<file path="src/rtl/sfp_link_monitor.sv">
// Per-channel link-up synchroniser/debouncer, drop counters (SFP_LINK_MON_DROP_CNT_EN) and status LEDs.
// All outputs are registered; link_stable lags a steady input change by DEBOUNCE_CYCLES+2 cycles; no backpressure.
module sfp_link_monitor #(
    parameter int SFP_COUNT       = 1,
    parameter int DEBOUNCE_CYCLES = 1000000,
    parameter int BLINK_CYCLES    = 25000000,
    parameter int DROP_CNT_W      = 16,
    localparam int CH_W           = (SFP_COUNT > 1) ? $clog2(SFP_COUNT) : 1
) (
    input  logic                  sysclk_100m,
    input  logic                  sys_reset,
    input  logic [SFP_COUNT-1:0]  link_up_in,
    input  logic [CH_W-1:0]       cnt_sel,
    input  logic                  cnt_clr,
    output logic [SFP_COUNT-1:0]  link_stable,
    output logic                  all_stable,
    output logic [DROP_CNT_W-1:0] drop_cnt,
    output logic [1:0]            sleds
);

    localparam int DB_W = $clog2(DEBOUNCE_CYCLES);
    localparam int HB_W = $clog2(BLINK_CYCLES);
    localparam int BT_W = $clog2(2 * BLINK_CYCLES);
    localparam int N_W  = $clog2(SFP_COUNT + 1);

    localparam logic [DB_W-1:0] DB_LAST  = DB_W'(DEBOUNCE_CYCLES - 1);
    localparam logic [HB_W-1:0] HB_LAST  = HB_W'(BLINK_CYCLES - 1);
    localparam logic [BT_W-1:0] PH_LAST  = BT_W'(BLINK_CYCLES - 1);
    localparam logic [BT_W-1:0] GAP_LAST = BT_W'(2 * BLINK_CYCLES - 1);

    typedef enum logic [1:0] {
        S_GAP,
        S_ON,
        S_OFF
    } blink_state_e;

    logic [SFP_COUNT-1:0]  sync1_q, sync2_q;
    logic [SFP_COUNT-1:0]  stable_q, stable_d;
    logic [DB_W-1:0]       db_cnt_q [SFP_COUNT];
    logic [DB_W-1:0]       db_cnt_d [SFP_COUNT];
    logic                  all_stable_q;
    logic [DROP_CNT_W-1:0] drop_cnt_q, drop_sel;

    logic [HB_W-1:0]       hb_tmr_q, hb_tmr_d;
    logic                  led0_q, led0_d;

    blink_state_e          state_q, state_d;
    logic [BT_W-1:0]       bl_tmr_q, bl_tmr_d;
    logic [N_W-1:0]        rem_q, rem_d;
    logic [N_W-1:0]        n_links;
    logic                  led1_q, led1_d;

    // A mismatch must persist for DEBOUNCE_CYCLES consecutive cycles; any agreement restarts the count.
    always_comb begin
        stable_d = stable_q;
        for (int i = 0; i < SFP_COUNT; i++) begin
            db_cnt_d[i] = '0;
            if (sync2_q[i] != stable_q[i]) begin
                if (db_cnt_q[i] == DB_LAST) begin
                    stable_d[i] = sync2_q[i];
                end else begin
                    db_cnt_d[i] = db_cnt_q[i] + 1'b1;
                end
            end
        end
    end

    always_ff @(posedge sysclk_100m) begin
        if (sys_reset) begin
            sync1_q      <= '0;
            sync2_q      <= '0;
            stable_q     <= '0;
            all_stable_q <= 1'b0;
            for (int i = 0; i < SFP_COUNT; i++) begin
                db_cnt_q[i] <= '0;
            end
        end else begin
            sync1_q      <= link_up_in;
            sync2_q      <= sync1_q;
            stable_q     <= stable_d;
            all_stable_q <= &stable_q;
            for (int i = 0; i < SFP_COUNT; i++) begin
                db_cnt_q[i] <= db_cnt_d[i];
            end
        end
    end

`ifdef SFP_LINK_MON_DROP_CNT_EN
    logic [SFP_COUNT-1:0]  stable_prev_q;
    logic [SFP_COUNT-1:0]  fall;
    logic [DROP_CNT_W-1:0] drop_q [SFP_COUNT];
    logic [DROP_CNT_W-1:0] drop_d [SFP_COUNT];

    assign fall = stable_prev_q & ~stable_q;

    // Clear coinciding with a drop leaves 1 so the new drop is not lost.
    always_comb begin
        drop_sel = '0;
        for (int i = 0; i < SFP_COUNT; i++) begin
            drop_d[i] = drop_q[i];
            if (cnt_clr && (32'(cnt_sel) == i)) begin
                drop_d[i] = fall[i] ? DROP_CNT_W'(1) : '0;
            end else if (fall[i] && (drop_q[i] != '1)) begin
                drop_d[i] = drop_q[i] + 1'b1;
            end
            if (32'(cnt_sel) == i) begin
                drop_sel = drop_q[i];
            end
        end
    end

    always_ff @(posedge sysclk_100m) begin
        if (sys_reset) begin
            stable_prev_q <= '0;
            for (int i = 0; i < SFP_COUNT; i++) begin
                drop_q[i] <= '0;
            end
        end else begin
            stable_prev_q <= stable_q;
            for (int i = 0; i < SFP_COUNT; i++) begin
                drop_q[i] <= drop_d[i];
            end
        end
    end
`else
    logic unused_cnt_inputs;
    assign unused_cnt_inputs = ^{cnt_sel, cnt_clr};
    assign drop_sel          = '0;
`endif

    always_comb begin
        n_links = '0;
        for (int i = 0; i < SFP_COUNT; i++) begin
            n_links = n_links + N_W'(stable_q[i]);
        end
    end

    always_comb begin
        hb_tmr_d = (hb_tmr_q == HB_LAST) ? '0 : hb_tmr_q + 1'b1;
        if (all_stable_q) begin
            led0_d = 1'b1;
        end else if (hb_tmr_q == HB_LAST) begin
            led0_d = ~led0_q;
        end else begin
            led0_d = led0_q;
        end
    end

    // Blink code: n is sampled only at the end of GAP, so a running sequence ignores link changes.
    always_comb begin
        state_d  = state_q;
        bl_tmr_d = bl_tmr_q + 1'b1;
        rem_d    = rem_q;
        case (state_q)
            S_GAP: begin
                if (bl_tmr_q == GAP_LAST) begin
                    bl_tmr_d = '0;
                    if (n_links != '0) begin
                        state_d = S_ON;
                        rem_d   = n_links;
                    end
                end
            end
            S_ON: begin
                if (bl_tmr_q == PH_LAST) begin
                    bl_tmr_d = '0;
                    state_d  = S_OFF;
                end
            end
            S_OFF: begin
                if (bl_tmr_q == PH_LAST) begin
                    bl_tmr_d = '0;
                    rem_d    = rem_q - 1'b1;
                    state_d  = (rem_q == N_W'(1)) ? S_GAP : S_ON;
                end
            end
            default: begin
                state_d  = S_GAP;
                bl_tmr_d = '0;
            end
        endcase
        led1_d = (state_d == S_ON);
    end

    always_ff @(posedge sysclk_100m) begin
        if (sys_reset) begin
            drop_cnt_q <= '0;
            hb_tmr_q   <= '0;
            led0_q     <= 1'b0;
            state_q    <= S_GAP;
            bl_tmr_q   <= '0;
            rem_q      <= '0;
            led1_q     <= 1'b0;
        end else begin
            drop_cnt_q <= drop_sel;
            hb_tmr_q   <= hb_tmr_d;
            led0_q     <= led0_d;
            state_q    <= state_d;
            bl_tmr_q   <= bl_tmr_d;
            rem_q      <= rem_d;
            led1_q     <= led1_d;
        end
    end

    assign link_stable = stable_q;
    assign all_stable  = all_stable_q;
    assign drop_cnt    = drop_cnt_q;
    assign sleds       = {led1_q, led0_q};

endmodule
</file>
<file path="config.mk">
export PLATFORM = asap7
export DESIGN_NAME = sfp_link_monitor
export DESIGN_NICKNAME = d
export VERILOG_FILES = /design/src/rtl/sfp_link_monitor.sv
export SDC_FILE = /design/constraint.sdc
export NUM_CORES = 1
export LEC_CHECK = 0
export BUFFER_PORTS_ARGS = -buffer_cell BUFx2_ASAP7_75t_R
export CAP_MARGIN = 5
export CELL_PAD_IN_SITES_DETAIL_PLACEMENT = 0
export CELL_PAD_IN_SITES_GLOBAL_PLACEMENT = 1
export CORE_MARGIN = 1.2
export CORE_UTILIZATION = 37
export CORNER = BC
export CTS_CLUSTER_SIZE = 10
export DETAILED_ROUTE_END_ITERATION = 10
export PLACE_DENSITY = 0.67
export SETUP_SLACK_MARGIN = 50.0
export SYNTH_ARGS = -nofsm -noshare
export SYNTH_HDL_FRONTEND = slang
export SYNTH_SLANG_ARGS = --single-unit
</file>
<file path="constraint.sdc">
# times in ps, capacitances in fF
create_clock -name sysclk_100m -period 340 [get_ports sysclk_100m]
set_input_delay 17 -clock sysclk_100m [delete_from_list [all_inputs] [get_ports sysclk_100m]]
set_output_delay 17 -clock sysclk_100m [all_outputs]
set_load 2 [all_outputs]
</file>
<file path="asap7_excerpts/config.mk">
# Excerpt of asap7/config.mk
# The design's config.mk overrides what is set with ?=.
export DONT_USE_CELLS          = *x1p*_ASAP7* *xp*_ASAP7*
export DONT_USE_CELLS          += SDF* ICG*
export MIN_ROUTING_LAYER       ?= M2
export MIN_CLK_ROUTING_LAYER   ?= M4
export MAX_ROUTING_LAYER       ?= M7
</file>
<file path="asap7_excerpts/tech.lef">
# Excerpt of asap7/lef/asap7_tech_1x_201209.lef
LAYER M1
  TYPE ROUTING ;
  DIRECTION VERTICAL ;
  PITCH 0.036 ;
  WIDTH 0.018 ;
END M1
LAYER M2
  TYPE ROUTING ;
  DIRECTION HORIZONTAL ;
  WIDTH 0.018 ;
  PITCH 0.045 0.036 ;
END M2
LAYER M3
  TYPE ROUTING ;
  DIRECTION VERTICAL ;
  PITCH 0.036 ;
  WIDTH 0.018 ;
END M3
LAYER M4
  TYPE ROUTING ;
  DIRECTION HORIZONTAL ;
  PITCH 0.048 ;
  WIDTH 0.024 ;
END M4
LAYER M5
  TYPE ROUTING ;
  DIRECTION VERTICAL ;
  PITCH 0.048 ;
  WIDTH 0.024 ;
END M5
LAYER M6
  TYPE ROUTING ;
  DIRECTION HORIZONTAL ;
  PITCH 0.064 ;
  WIDTH 0.032 ;
END M6
LAYER M7
  TYPE ROUTING ;
  DIRECTION VERTICAL ;
  PITCH 0.064 ;
  WIDTH 0.032 ;
  TYPE ROUTING ;
  DIRECTION VERTICAL ;
END M7
# Excerpt of asap7/lef/asap7sc7p5t_28_R_1x_220121a.lef
SITE asap7sc7p5t
  CLASS CORE ;
  SIZE 0.054 BY 0.270 ;
END asap7sc7p5t
</file>
<file path="asap7_excerpts/setRC.tcl">
# Excerpt of asap7/setRC.tcl
# Resistance in kohm and capacitance in fF, per um of wire. Final timing uses extracted values instead.
set_layer_rc -layer M2 -resistance 4.62311E-02 -capacitance 1.84542E-01
set_layer_rc -layer M3 -resistance 3.63251E-02 -capacitance 1.53955E-01
set_layer_rc -layer M4 -resistance 2.03083E-02 -capacitance 1.89434E-01
set_layer_rc -layer M5 -resistance 1.93005E-02 -capacitance 1.71593E-01
set_layer_rc -layer M6 -resistance 1.18619E-02 -capacitance 1.76146E-01
set_layer_rc -layer M7 -resistance 1.25311E-02 -capacitance 1.47030E-01
set_wire_rc -signal -resistance 3.23151E-02 -capacitance 1.73323E-01
set_wire_rc -clock -resistance 5.13971E-02 -capacitance 1.44549E-01
</file>
<file path="asap7_excerpts/cells.lib">
/* Parts of the Liberty data used for synthesis and timing (excerpt, values as in the source). It
   holds, for a selection of cell families, the type with the most instances after synthesis of the
   first run. Some cells of the worst setup path after synthesis of the first run are included. Some
   of that path's arcs have their delay table, with only the index points near the path's slews and
   loads. Further tables are examples, with their first few index points only. Units and nominal
   conditions, the same in each file, are given once. Other cells, attributes and tables are
   omitted. */
/* asap7/lib/NLDM/asap7sc7p5t_INVBUF_RVT_FF_nldm_220122.lib.gz */
library (asap7sc7p5t_INVBUF_RVT_FF_nldm_211120) {
  delay_model : table_lookup;
  capacitive_load_unit (1,ff);
  leakage_power_unit : "1pW";
  time_unit : "1ps";
  voltage_unit : "1V";
  nom_temperature : 0;
  nom_voltage : 0.77;
  operating_conditions (PVT_0P77V_0C) {
    process : 1;
    temperature : 0;
    voltage : 0.77;
  }
  lu_table_template (delay_template_7x7_x1) {
    variable_1 : input_net_transition;
    variable_2 : total_output_net_capacitance;
  }
  cell (BUFx2_ASAP7_75t_R) {
    area : 0.0729;
    pin (Y) {
      direction : output;
      function : "A";
      timing () {
        related_pin : "A";
        timing_sense : positive_unate;
        timing_type : combinational;
        cell_fall (delay_template_7x7_x1) {
          index_1 ("10, 20, 40");
          index_2 ("1.44, 2.88, 5.76");
          values ( \
            "15.033, 17.2451, 21.0313", \
            "18.1586, 20.3794, 24.1683", \
            "22.9131, 25.2633, 29.1814" \
          );
        }
      }
    }
    pin (A) {
      direction : input;
      capacitance : 0.577042;
      rise_capacitance : 0.577042;
      fall_capacitance : 0.576706;
    }
  }
}
/* asap7/lib/NLDM/asap7sc7p5t_SIMPLE_RVT_FF_nldm_211120.lib.gz */
library (asap7sc7p5t_SIMPLE_RVT_FF_nldm_250407) {
  lu_table_template (delay_template_7x7) {
    variable_1 : input_net_transition;
    variable_2 : total_output_net_capacitance;
  }
  cell (AND2x2_ASAP7_75t_R) {
    area : 0.08748;
    pin (Y) {
      direction : output;
      function : "(A * B)";
      timing () {
        related_pin : "B";
        timing_sense : positive_unate;
        timing_type : combinational;
        cell_rise (delay_template_7x7) {
          index_1 ("5, 10, 20");
          index_2 ("1.44, 2.88, 5.76");
          values ( \
            "14.5526, 17.064, 21.3821", \
            "16.0074, 18.5079, 22.8394", \
            "18.674, 21.1732, 25.5252" \
          );
        }
      }
    }
    pin (A) {
      direction : input;
      capacitance : 0.565527;
      rise_capacitance : 0.565527;
      fall_capacitance : 0.554236;
    }
    pin (B) {
      direction : input;
      capacitance : 0.577011;
      rise_capacitance : 0.576139;
      fall_capacitance : 0.577011;
    }
  }
  cell (AND3x1_ASAP7_75t_R) {
    area : 0.08748;
    cell_leakage_power : 64.4823;
    leakage_power () {
      value : 64.4823;
    }
    pin (Y) {
      direction : output;
      function : "(A * B * C)";
    }
    pin (A) {
      direction : input;
      capacitance : 0.653322;
      rise_capacitance : 0.652422;
      fall_capacitance : 0.653322;
    }
    pin (B) {
      direction : input;
      capacitance : 0.612447;
      rise_capacitance : 0.612447;
      fall_capacitance : 0.601276;
    }
    pin (C) {
      direction : input;
      capacitance : 0.645417;
      rise_capacitance : 0.645417;
      fall_capacitance : 0.633478;
    }
  }
  cell (NAND2x1_ASAP7_75t_R) {
    area : 0.08748;
    cell_leakage_power : 73.0228;
    leakage_power () {
      value : 73.0228;
    }
    pin (Y) {
      direction : output;
      function : "(!A) + (!B)";
    }
    pin (A) {
      direction : input;
      capacitance : 1.07898;
      rise_capacitance : 1.07898;
      fall_capacitance : 1.04531;
    }
    pin (B) {
      direction : input;
      capacitance : 1.08055;
      rise_capacitance : 1.07894;
      fall_capacitance : 1.08055;
    }
  }
  cell (OR3x1_ASAP7_75t_R) {
    area : 0.08748;
    cell_leakage_power : 72.8067;
    leakage_power () {
      value : 72.8067;
    }
    pin (Y) {
      direction : output;
      function : "(A) + (B) + (C)";
    }
    pin (A) {
      direction : input;
      capacitance : 0.653695;
      rise_capacitance : 0.653695;
      fall_capacitance : 0.652467;
    }
    pin (B) {
      direction : input;
      capacitance : 0.613187;
      rise_capacitance : 0.60146;
      fall_capacitance : 0.613187;
    }
    pin (C) {
      direction : input;
      capacitance : 0.646268;
      rise_capacitance : 0.633163;
      fall_capacitance : 0.646268;
    }
  }
  cell (OR5x1_ASAP7_75t_R) {
    area : 0.11664;
    pin (Y) {
      direction : output;
      function : "(A) + (B) + (C) + (D) + (E)";
      timing () {
        related_pin : "A";
        timing_sense : positive_unate;
        timing_type : combinational;
        cell_fall (delay_template_7x7) {
          index_1 ("10, 20, 40");
          index_2 ("1.44, 2.88, 5.76");
          values ( \
            "29.002, 34.1527, 42.6577", \
            "31.511, 36.6507, 45.1517", \
            "36.5633, 41.723, 50.2192" \
          );
        }
      }
    }
    pin (A) {
      direction : input;
      capacitance : 0.56734;
      rise_capacitance : 0.56734;
      fall_capacitance : 0.565436;
    }
    pin (B) {
      direction : input;
      capacitance : 0.522478;
      rise_capacitance : 0.511084;
      fall_capacitance : 0.522478;
    }
    pin (C) {
      direction : input;
      capacitance : 0.520474;
      rise_capacitance : 0.508527;
      fall_capacitance : 0.520474;
    }
    pin (D) {
      direction : input;
      capacitance : 0.52088;
      rise_capacitance : 0.508005;
      fall_capacitance : 0.52088;
    }
    pin (E) {
      direction : input;
      capacitance : 0.561649;
      rise_capacitance : 0.547954;
      fall_capacitance : 0.561649;
    }
  }
  cell (XOR2x2_ASAP7_75t_R) {
    area : 0.16038;
    pin (Y) {
      direction : output;
      function : "(A * !B) + (!A * B)";
      timing () {
        related_pin : "B";
        timing_sense : non_unate;
        timing_type : combinational;
        cell_rise (delay_template_7x7) {
          index_1 ("5, 10, 20, 40");
          index_2 ("1.44, 2.88");
          values ( \
            "23.7563, 26.3745", \
            "25.3921, 28.0178", \
            "28.3523, 30.9757", \
            "32.7811, 35.3928" \
          );
        }
      }
    }
    pin (A) {
      direction : input;
      capacitance : 0.995826;
      rise_capacitance : 0.918719;
      fall_capacitance : 0.995826;
    }
    pin (B) {
      direction : input;
      capacitance : 1.08174;
      rise_capacitance : 1.08174;
      fall_capacitance : 1.0752;
    }
  }
}
/* asap7/lib/NLDM/asap7sc7p5t_SEQ_RVT_FF_nldm_220123.lib */
library (asap7sc7p5t_SEQ_RVT_FF_nldm_220123) {
  lu_table_template (delay_template_7x7) {
    variable_1 : input_net_transition;
    variable_2 : total_output_net_capacitance;
  }
  power_lut_template (passive_power_template_7x1) {
    variable_1 : input_transition_time;
  }
  cell (DFFHQNx1_ASAP7_75t_R) {
    area : 0.2916;
    leakage_power () {
      value : 150.698;
    }
    pin (QN) {
      direction : output;
      function : "IQN";
      timing () {
        related_pin : "CLK";
        timing_sense : non_unate;
        timing_type : rising_edge;
        cell_fall (delay_template_7x7) {
          index_1 ("5, 10");
          index_2 ("2.88, 5.76, 11.52");
          values ( \
            "41.5655, 50.4255, 65.2031", \
            "43.095, 51.954, 66.7169" \
          );
        }
      }
    }
    pin (CLK) {
      direction : input;
      capacitance : 0.52201;
      rise_capacitance : 0.517449;
      fall_capacitance : 0.52201;
      internal_power () {
        when : "(!D * !QN)";
        fall_power (passive_power_template_7x1) {
          index_1 ("5, 10, 20");
          values ( \
            "0.729938, 0.724046, 0.718802" \
          );
        }
      }
    }
    pin (D) {
      direction : input;
      capacitance : 0.62135;
      rise_capacitance : 0.62135;
      fall_capacitance : 0.619256;
    }
    ff (IQN,IQNN) {
      clocked_on : "CLK";
      next_state : "!D";
    }
  }
}
</file>
* Cells and area after synthesis of the first run, for the excerpt's cell types *
instances and area
  cell              number  area (µm²)
  DFFHQNx1          79      23.036
  AND3x1            64      5.599
  NAND2x1           40      3.499
  OR3x1             38      3.324
  BUFx2             24      1.750
  AND2x2            18      1.575
  XOR2x2            13      2.085
  OR5x1             5       0.583
  other types (20)  104     9.812
  all cells         385     51.263

* Slew, load and delay along the worst setup path after synthesis of the first run *
OpenSTA, ideal clock, no wires.

start of the path
  path kind = register -> register
  launch clock arrival = 0.0 ps

arc by arc
  cell      timing arc  edges       slew at the input (ps)  load capacitance (fF)  arc delay (ps)  output arrival (ps)
  DFFHQNx1  CLK->QN     rise->fall  0.0                     4.09                   43.8            43.8
  OR5x1     A->Y        fall->fall  30.4                    3.46                   41.0            84.8
  OR5x1     E->Y        fall->fall  25.5                    0.58                   33.8            118.6
  BUFx2     A->Y        fall->fall  10.6                    5.08                   20.3            138.9
  OR3x1     B->Y        fall->fall  15.7                    5.13                   34.1            173.0
  OR3x1     C->Y        fall->fall  29.6                    1.68                   26.9            199.9
  XOR2x2    B->Y        fall->rise  13.6                    0.58                   24.9            224.8
  AND2x2    B->Y        rise->rise  6.5                     0.62                   13.6            238.3

end of the path
  arrival time = 238.3 ps
  data required time = 325.0 ps
  setup slack = 86.6 ps

==> results.json, run 1 <==
{
  "p_leak_uw": 0.0329,
  "crit_path_start_kind": "flop",
  "m3_usage": 0.0875,
  "path_class": "reg -> reg",
  "path_max_fanout": 9,
  "die_y_um": 14.2,
  "ys_seq_area_frac": 0.449,
  "fin_skew_ps": 3.02,
  "area_delta_synth_final_pct": 7.31,
  "rsz0062_at_grt": "false",
  "final_util": 0.404,
  "wl_per_cell_um": 1.55,
  "top_usage_layer": "M2",
  "drv_slew": 0,
  "numCtsBuffers": 9,
  "grt_max_degree": 27,
  "yosysWarnings": 1,
  "synth-seq-cells": 79,
  "synth_cells": 385,
  "end_kind": "flop",
  "finalSetupViolations": 0,
  "grt.overflow.total": 0,
  "crit_required_ps": 380,
  "coreArea_um2": 136,
  "cts.sinks": 79,
  "globalRoutem2Util": 0.110,
  "postSynthAreaPerCell_um2": 0.133,
  "drt-vias-per-instance": 6.38,
  "clk_pin_slew_ps": 17,
  "clock_path_buffers": 2,
  "insertion_delay_ps": 48,
  "hold_path_class": "in -> reg",
  "peakVddDrop_v": 0.00259,
  "synth_area_um2": 51.3,
  "die_w_um": 14.2,
  "nets": 399,
  "cts_tree": "built",
  "drcViolationCount": 0,
  "yosysTopAreaCellShare": 0.449,
  "maxCapViolCount": 0,
  "period_minus_slack_ps": 266,
  "drive_above_1_share": 0.213,
  "die-area_um2": 201,
  "fin_hold_ws_ps": 5.46,
  "drtIter0Drc": 56,
  "slew_headroom": 0.580,
  "synthArstFlopShare": 0,
  "use_m4": 0.0144,
  "synthDistinctLibCells": 28,
  "yosys.area.top_type": "DFFHQNx1",
  "htreeDepth": 3,
  "grt_use_total": 0.0485,
  "cts_hold_buf": 4,
  "hold_violations": 0,
  "ys.flop_type": "DFFHQNx1",
  "grt_pass1_vias": 2952,
  "n_antenna_cell": 0,
  "cts_setup_buffers": 0,
  "vias": 3096,
  "dr.pass1.iters": 2,
  "ios": 25,
  "antenna_left": 0,
  "hpwl_um": 510,
  "fillers": 687,
  "cts_resized": 0,
  "final_common_cell": "DFFHQNx1",
  "synth_area_leaders": "DFFHQNx1, AND3x1, NAND2x1",
  "ctsRootBufferMaster": "BUFx4",
  "place_congestion": 0.522,
  "finalCritPeriodShare": 0.782,
  "grt_pass1_wl_um": 1260,
  "powerDensity_nw_per_um2": 11400,
  "worstPathArrival_ps": 306,
  "status": "complete, no violations",
  "floorplan.initialDensity": 0.377,
  "tightest_slew_ps": 134,
  "fp-row-count": 43,
  "portBuffers": 6,
  "layout_common_cells": "DFFHQNx1, AND3x1, NAND2x1",
  "fmax_ghz": 3.76,
  "fin_setup_tns_ps": 0,
  "wl_um": 750
}
## through the flow
| step | total power [uW] | std cells | worst slack (ps) | instance area (um^2) |
|---|---|---|---|---|
| floorplan | 388 | 400 | 86.6 | 51.9 |
| global placement | 385 | 465 | 71.9 | 52.8 |
| detailed placement | 385 | 465 | 71.5 | 52.8 |
| CTS | 632 | 485 | 75.2 | 55.0 |
| global route | 642 | 485 | 66.8 | 55.0 |
| finish | 627 | 485 | 74.1 | 55.0 |
## state kept, by name, indices dropped and copies added, names as in the netlist, 2 cells and up
signal,count
bl_tmr_q,26
hb_tmr_q,25
db_cnt_q,20
state_q,2
## layer usage
layer  share of wire  wire length (um)  vias up
M7                 0                 0        -
M6                 0                 0        0
M5             0.044                33        0
M4             0.045                34       29
M3              0.45               335       95
M2              0.46               346     1671
M1                 -                 -     1301
## layout make-up
type                            instances  area, um^2  share of cell area
Clock inverter                          1      0.0729             0.00133
Multi-Input combinational cell        256        25.2               0.457
Inverter                               22       0.962              0.0175
Sequential cell                        79        23.0               0.419
Timing Repair Buffer                   10       0.729              0.0133
Tap cell                               86        2.51              0.0456
Tie cell                               16       0.700              0.0127
Clock buffer                           15        1.85              0.0337
## power by group
part           leakage, uW  total, uW  internal, uW  switching [uW]
Combinational       0.0183       17.9          7.21            10.6
Clock              0.00154        253           132             121
Sequential          0.0130        355           352            3.48
## cells in the mapped netlist (all sizes together), types with 5 or more instances
master   n
OR4     13
OAI21   15
DFFHQN  79
OR2     17
XOR2    13
NAND2   40
OR5      5
XNOR2    6
OR3     38
AND2    20
NOR2     5
BUF     27
INV     22
AND4     8
AND3    64
## worst max-delay path: stages (launching register included)
cell and delay, ps:
DFFHQNx1 49, OR5x1 48, OR4x2 45, OR4x1 48, OR2x2 27, XOR2x2 25, AND2x2 14
## cell families (layout without fill, tap and decap cells)
group / after synthesis / in the layout / share of synthesized area
AOI/OAI and AO/OA: 24 / 24 / 0.0540
other: 1 / 16 / 0.000853
DFF: 79 / 79 / 0.449
xor gates and xnor gates: 19 / 19 / 0.0600
and+or+nand+nor: 213 / 213 / 0.377
buffers and inverters: 49 / 48 / 0.0592
## path summary, 6_finish.rpt
path / start / to / slack (ps) / depth (start not counted)
worst max-delay path: bl_tmr_q[0]$_SDFF_PP0_ / bl_tmr_q[20]$_SDFF_PP0_ / 74 / 6
worst min-delay path: link_up_in / sync1_q$_SDFF_PP0_ / 5 / 4
worst min register to register: sync1_q$_SDFF_PP0_ / sync2_q$_SDFF_PP0_ / 35 / 1
worst max register to register: bl_tmr_q[0]$_SDFF_PP0_ / bl_tmr_q[20]$_SDFF_PP0_ / 74 / 6
(Power assumes the default switching activity.)
==> run 2, diff against run 1 <==
--- a/config.mk
+++ b/config.mk
@@ -14,7 +14,7 @@
 export CORNER = BC
 export CTS_CLUSTER_SIZE = 10
 export DETAILED_ROUTE_END_ITERATION = 10
-export PLACE_DENSITY = 0.67
+export PLACE_DENSITY = 0.7
 export SETUP_SLACK_MARGIN = 50.0
 export SYNTH_ARGS = -nofsm -noshare
 export SYNTH_HDL_FRONTEND = slang
==> constraint.sdc (replaced) <==
# times in ps, capacitances in fF
create_clock -name sysclk_100m -period 240 [get_ports sysclk_100m]
set_input_delay 12 -clock sysclk_100m [delete_from_list [all_inputs] [get_ports sysclk_100m]]
set_output_delay 12 -clock sysclk_100m [all_outputs]
set_load 2 [all_outputs]
==> run 2 against run 1 <==
Net effect:
- flip-flop and latch count unchanged
- setup slack got worse by 56 ps
- cell count up 14%
- wire length grew 15%
- sequential share of layout area decreased by 5.5 points
- highest routed layer unchanged
- power grew 65%
- fmax up 20%
- sequential power rose by 41%
- critical endpoint unchanged
==> results.json, run 2 (synthesis results as in run 1) <==
{
  "r2r-start": "bl_tmr_q[0]$_SDFF_PP0_",
  "drv_slew": 0,
  "final_cells": 553,
  "hold_start": "sys_reset",
  "top_register": "bl_tmr_q",
  "wl_per_cell_um": 1.56,
  "switching_share": 0.209,
  "multi_input_area_um2": 26.8,
  "path_cells": "OR5x1, OR4x2, OR4x2, OR2x2, XOR2x2, AND2x2",
  "finalCritPeriodShare": 0.926,
  "ff2ff_path_depth": 6,
  "fillers": 683,
  "hold_violations": 0,
  "total_power_uw": 1030,
  "grt_pass1_wl_um": 1410,
  "place_inst": 493,
  "grt.overflow.total": 0,
  "rsz0062_at_grt": "true",
  "combinationalPowerShare": 0.040,
  "dpl-instance-area_um2": 55.8,
  "largest_reg_flops": 26,
  "drcViolationCount": 0,
  "die_w_um": 14.2,
  "fin_hold_ws_ps": 1.74,
  "worstPathArrival_ps": 263,
  "fin_skew_ps": 3.28,
  "crit_path_start_kind": "flop",
  "reg2reg_slack_ps": 18,
  "grt_max_degree": 15,
  "htreeDepth": 3,
  "seqCellArea_um2": 23.0,
  "n_antenna_cell": 0,
  "vias": 3352,
  "antenna_left": 0,
  "place_congestion": 0.529,
  "nets": 467,
  "drtIter0Drc": 58,
  "design_area_um2": 63.4,
  "cts_tree": "built",
  "hold_path_class": "in -> reg",
  "final_util": 0.466,
  "numCtsBuffers": 9,
  "coreArea_um2": 136,
  "r2r-end": "bl_tmr_q[20]$_SDFF_PP0_",
  "tightest_slew_ps": 40.2,
  "area_delta_synth_final_pct": 23.6,
  "seqPwrFrac": 0.484,
  "ctsRootBufferMaster": "BUFx4",
  "floorplan.initialDensity": 0.377,
  "cpMaxStageDelayCell": "DFFHQNx1",
  "grt_use_total": 0.0546,
  "layout_common_cells": "DFFHQNx1, AND3x1, BUFx3",
  "path_class": "reg -> reg",
  "hold_depth": 4,
  "biggestRegsByFlops": "bl_tmr_q: 26 flops, hb_tmr_q: 25 flops, db_cnt_q: 20 flops",
  "end_kind": "flop",
  "cts.sinks": 79,
  "crit_path_frequent_cell": "OR4x2",
  "fp-row-count": 43,
  "powerDensity_nw_per_um2": 16300,
  "maxCapViolCount": 0,
  "fmax_ghz": 4.50,
  "finalSetupViolations": 0,
  "grt_pass1_vias": 3243,
  "drive_above_1_share": 0.351,
  "crit_required_ps": 281,
  "ios": 25,
  "period_minus_slack_ps": 222,
  "clk_pin_slew_ps": 20,
  "drt-vias-per-instance": 6.06,
  "final_common_cell": "DFFHQNx1",
  "peakVddDrop_v": 0.00581,
  "p_sw_uw": 216,
  "status": "complete, no violations",
  "p_leak_uw": 0.0459,
  "slew_headroom": 0.874,
  "hpwl_um": 549,
  "insertion_delay_ps": 48,
  "pwr-share-clk": 0.476,
  "hold-path-endpoint": "rem_q$_SDFFE_PP0P_",
  "dr.pass1.iters": 2,
  "cpPeakStageDelay_ps": 40,
  "wl_um": 861,
  "die_y_um": 14.2,
  "path_max_fanout": 8,
  "portBuffers": 6,
  "clock_path_buffers": 2,
  "die-area_um2": 201,
  "p_int_uw": 817
}
==> run 2: repair_timing <==
| item | CTS | global route |
|---|---|---|
| endpoints found under the hold margin | 4 | 0 |
| gates resized for setup | 19 | 4 |
| pin swaps | 51 | 36 |
| endpoints found under the setup margin | 63 | 70 |
| setup buffers | 21 | 11 |
| hold buffers | 5 | 0 |
| cloned | 5 | 2 |
==> run 2: through the flow <==
| step | worst slack [ps] | TNS (ps) |
|---|---|---|
| after floorplan | -9.11 | -32.5 |
| after global placement | 9.05 | 0 |
| after detailed placement | 9.40 | 0 |
| after CTS | 18.8 | 0 |
| after global routing | 14.1 | 0 |
| final | 17.9 | 0 |
==> run 2: how the worst max path moves through the flow <==
| stage | startpoint | endpoint | cells after the start |
|---|---|---|---|
| after floorplan | bl_tmr_q[0]$_SDFF_PP0_ | bl_tmr_q[20]$_SDFF_PP0_ | 8 |
| after global placement | hb_tmr_q[3]$_SDFF_PP0_ | hb_tmr_q[24]$_SDFF_PP0_ | 6 |
| after detailed placement | db_cnt_q[0][3]$_SDFF_PP0_ | db_cnt_q[0][12]$_SDFF_PP0_ | 7 |
| after CTS | hb_tmr_q[4]$_SDFF_PP0_ | hb_tmr_q[24]$_SDFF_PP0_ | 6 |
| after global routing | bl_tmr_q[3]$_SDFF_PP0_ | bl_tmr_q[20]$_SDFF_PP0_ | 6 |
| final | bl_tmr_q[0]$_SDFF_PP0_ | bl_tmr_q[20]$_SDFF_PP0_ | 6 |
==> run 2: per-layer routing <==
layer | global-route usage | wire (um) | vias up
M1 | - | - | 1444
M2 | 0.115 | 368 | 1806
M3 | 0.112 | 430 | 79
M4 | 0.0185 | 33 | 23
M5 | 0.0212 | 28 | 0
M6 | 0 | 0 | 0
M7 | 0 | 0 | -
==> run 2: power groups by stage <==
stage	Sequential, uW	Clock [uW]	Combinational [uW]
floorplan	522	0	30.6
finish	500	492	41.6
global placement	519	0	32.0
global route	499	510	44.0
CTS	500	500	39.0
detailed placement	519	0	32.3
==> run 2: layout make-up <==
type                    count  area share
flip-flops and latches     79       0.364
inverters                  22      0.0152
clock buffers              14      0.0407
multi-input cells         263       0.424
well taps                  86      0.0396
repair buffers             71       0.103
tie cells                  16      0.0110
clock inverters             2     0.00345
==> run 2: critical path: cells and delay by family, from the launching register on <==
kind | cells | cell delay [ps]
XOR/XNOR | 1 | 25
flip-flops | 1 | 40
AND/OR/NAND/NOR | 5 | 148
==> run 3, diff against run 2 <==
--- a/config.mk
+++ b/config.mk
@@ -15,7 +15,9 @@
 export CTS_CLUSTER_SIZE = 10
 export DETAILED_ROUTE_END_ITERATION = 10
 export PLACE_DENSITY = 0.7
+export REMOVE_ABC_BUFFERS = 1
 export SETUP_SLACK_MARGIN = 50.0
+export SKIP_LAST_GASP = 1
 export SYNTH_ARGS = -nofsm -noshare
 export SYNTH_HDL_FRONTEND = slang
 export SYNTH_SLANG_ARGS = --single-unit
==> run 3 against run 2 <==
Net effect:
- non-clock buffer count decreased by 1
- core utilization fell by 0.31 points
- clock skew decreased by 0.087 ps
==> results.json, run 3 (synthesis results as in run 1) <==
{
  "drive_above_1_share": 0.340,
  "finalCritPeriodShare": 0.927,
  "period_minus_slack_ps": 223,
  "powerDensity_nw_per_um2": 15500,
  "hold_violations": 0,
  "ctsRootBufferMaster": "BUFx4",
  "total_power_uw": 978,
  "clk_pin_slew_ps": 19,
  "multi_input_area_um2": 26.6,
  "final_common_cell": "DFFHQNx1",
  "wl_m4_um": 48,
  "drt-m2-wl_um": 373,
  "ios": 25,
  "status": "complete, no violations",
  "drcViolationCount": 0,
  "wl_per_cell_um": 1.53,
  "finalSetupViolations": 0,
  "layout_common_cells": "DFFHQNx1, AND3x1, BUFx3",
  "p_leak_uw": 0.0452,
  "fp-row-count": 43,
  "htreeDepth": 3,
  "wl_um": 837,
  "nets": 462,
  "m3_length_um": 390,
  "top_register": "bl_tmr_q",
  "crit_path_start_kind": "flop",
  "antenna_left": 0,
  "end_kind": "flop",
  "grt_use_total": 0.0521,
  "cts_tree": "built",
  "final_util": 0.463,
  "grt.overflow.total": 0,
  "numCtsBuffers": 9,
  "coreArea_um2": 136,
  "peakVddDrop_v": 0.00549,
  "die_w_um": 14.2,
  "biggestRegsByFlops": "bl_tmr_q: 26 flops, hb_tmr_q: 25 flops, db_cnt_q: 20 flops",
  "grt_max_degree": 15,
  "path_class": "reg -> reg",
  "fmax_ghz": 4.49,
  "slew_headroom": 0.871,
  "top_layer_used": "M5",
  "path_max_fanout": 6,
  "drt-vias-per-instance": 6.09,
  "largest_reg_flops": 26,
  "hold_path_class": "in -> reg",
  "floorplan.initialDensity": 0.377,
  "clock_path_buffers": 2,
  "seqCellArea_um2": 23.0,
  "worstPathArrival_ps": 272,
  "drv_slew": 0,
  "area_delta_synth_final_pct": 22.8,
  "fin_skew_ps": 3.19,
  "insertion_delay_ps": 48,
  "crit_required_ps": 289,
  "grt_pass1_vias": 3166,
  "cts.sinks": 79,
  "maxCapViolCount": 0,
  "drtIter0Drc": 40,
  "dr.pass1.iters": 3,
  "portBuffers": 6,
  "fillers": 674,
  "tightest_slew_ps": 41.3,
  "die_y_um": 14.2,
  "die-area_um2": 201,
  "place_congestion": 0.521,
  "vias": 3336,
  "grt_pass1_wl_um": 1370,
  "rsz0062_at_grt": "true",
  "hpwl_um": 531,
  "n_antenna_cell": 0
}
[run 3: cell count changes in the layout (fill, tap and decap cells not counted), moves of 2 or more]
| cell | delta |
|---|---|
| BUFx6f | +5 |
| INVx3 | +2 |
| AND2x4 | +4 |
| NAND2x2 | -3 |
| BUFx3 | -6 |
| AND2x2 | -5 |
[run 3: final timing paths]
path                                from  cells after the start                      to  slack [ps]
hold / removal                 sys_reset                      4      rem_q$_SDFFE_PP0P_           4
hold reg to reg       sync1_q$_SDFF_PP0_                      1      sync2_q$_SDFF_PP0_          34
setup reg to reg  hb_tmr_q[0]$_SDFF_PP0_                      8  hb_tmr_q[2]$_SDFF_PP0_          17
setup / recovery  hb_tmr_q[0]$_SDFF_PP0_                      8  hb_tmr_q[2]$_SDFF_PP0_          17
[run 3: layer usage]
layer | vias up | track usage
M1 | 1430 | -
M2 | 1768 | 0.119
M3 | 105 | 0.0996
M4 | 33 | 0.0183
M5 | 0 | 0.0180
M6 | 0 | 0
M7 | - | 0
[run 3: timing repair]
item,4_1_cts,5_1_grt
setup buffers,17,12
endpoints found under the hold margin,4,0
pin swaps,48,29
cloned,5,1
endpoints found under the setup margin,70,68
hold buffers,5,0
resized for setup,36,5
[run 3: layout make-up]
| type | count | area share |
|---|---|---|
| multi-input cells | 259 | 0.423 |
| flip-flops and latches | 79 | 0.366 |
| repair buffers | 70 | 0.107 |
| well taps | 86 | 0.0398 |
| clock buffers | 14 | 0.0359 |
| inverters | 22 | 0.0153 |
| tie cells | 16 | 0.0111 |
| clock inverters | 2 | 0.00232 |
[run 3: metrics by stage]
stage	instance area (um^2)	hold WS, ps	setup slack [ps]	TNS [ps]	std cells
floorplan	49.8	7.21	-15.7	-79.9	373
global placement	55.2	26.0	7.08	0	492
detailed placement	55.2	26.1	5.42	0	492
CTS	61.5	3.73	18.5	0	535
global route	62.9	3.06	12.0	0	548
finish	62.9	3.96	17.4	0	548
[run 3: worst max-delay path, stage by stage, from the launching register on]
cell	delay [ps]
DFFHQNx1	40
OR5x1	37
BUFx3	16
OR2x2	18
OR4x1	23
OR4x2	42
BUFx6f	18
AND2x4	14
AND3x1	12
[run 3: power breakdown]
group          switching, uW  internal, uW
Clock                    182           252
Combinational           21.7          21.8
Sequential              2.10           498
Total                    206           772
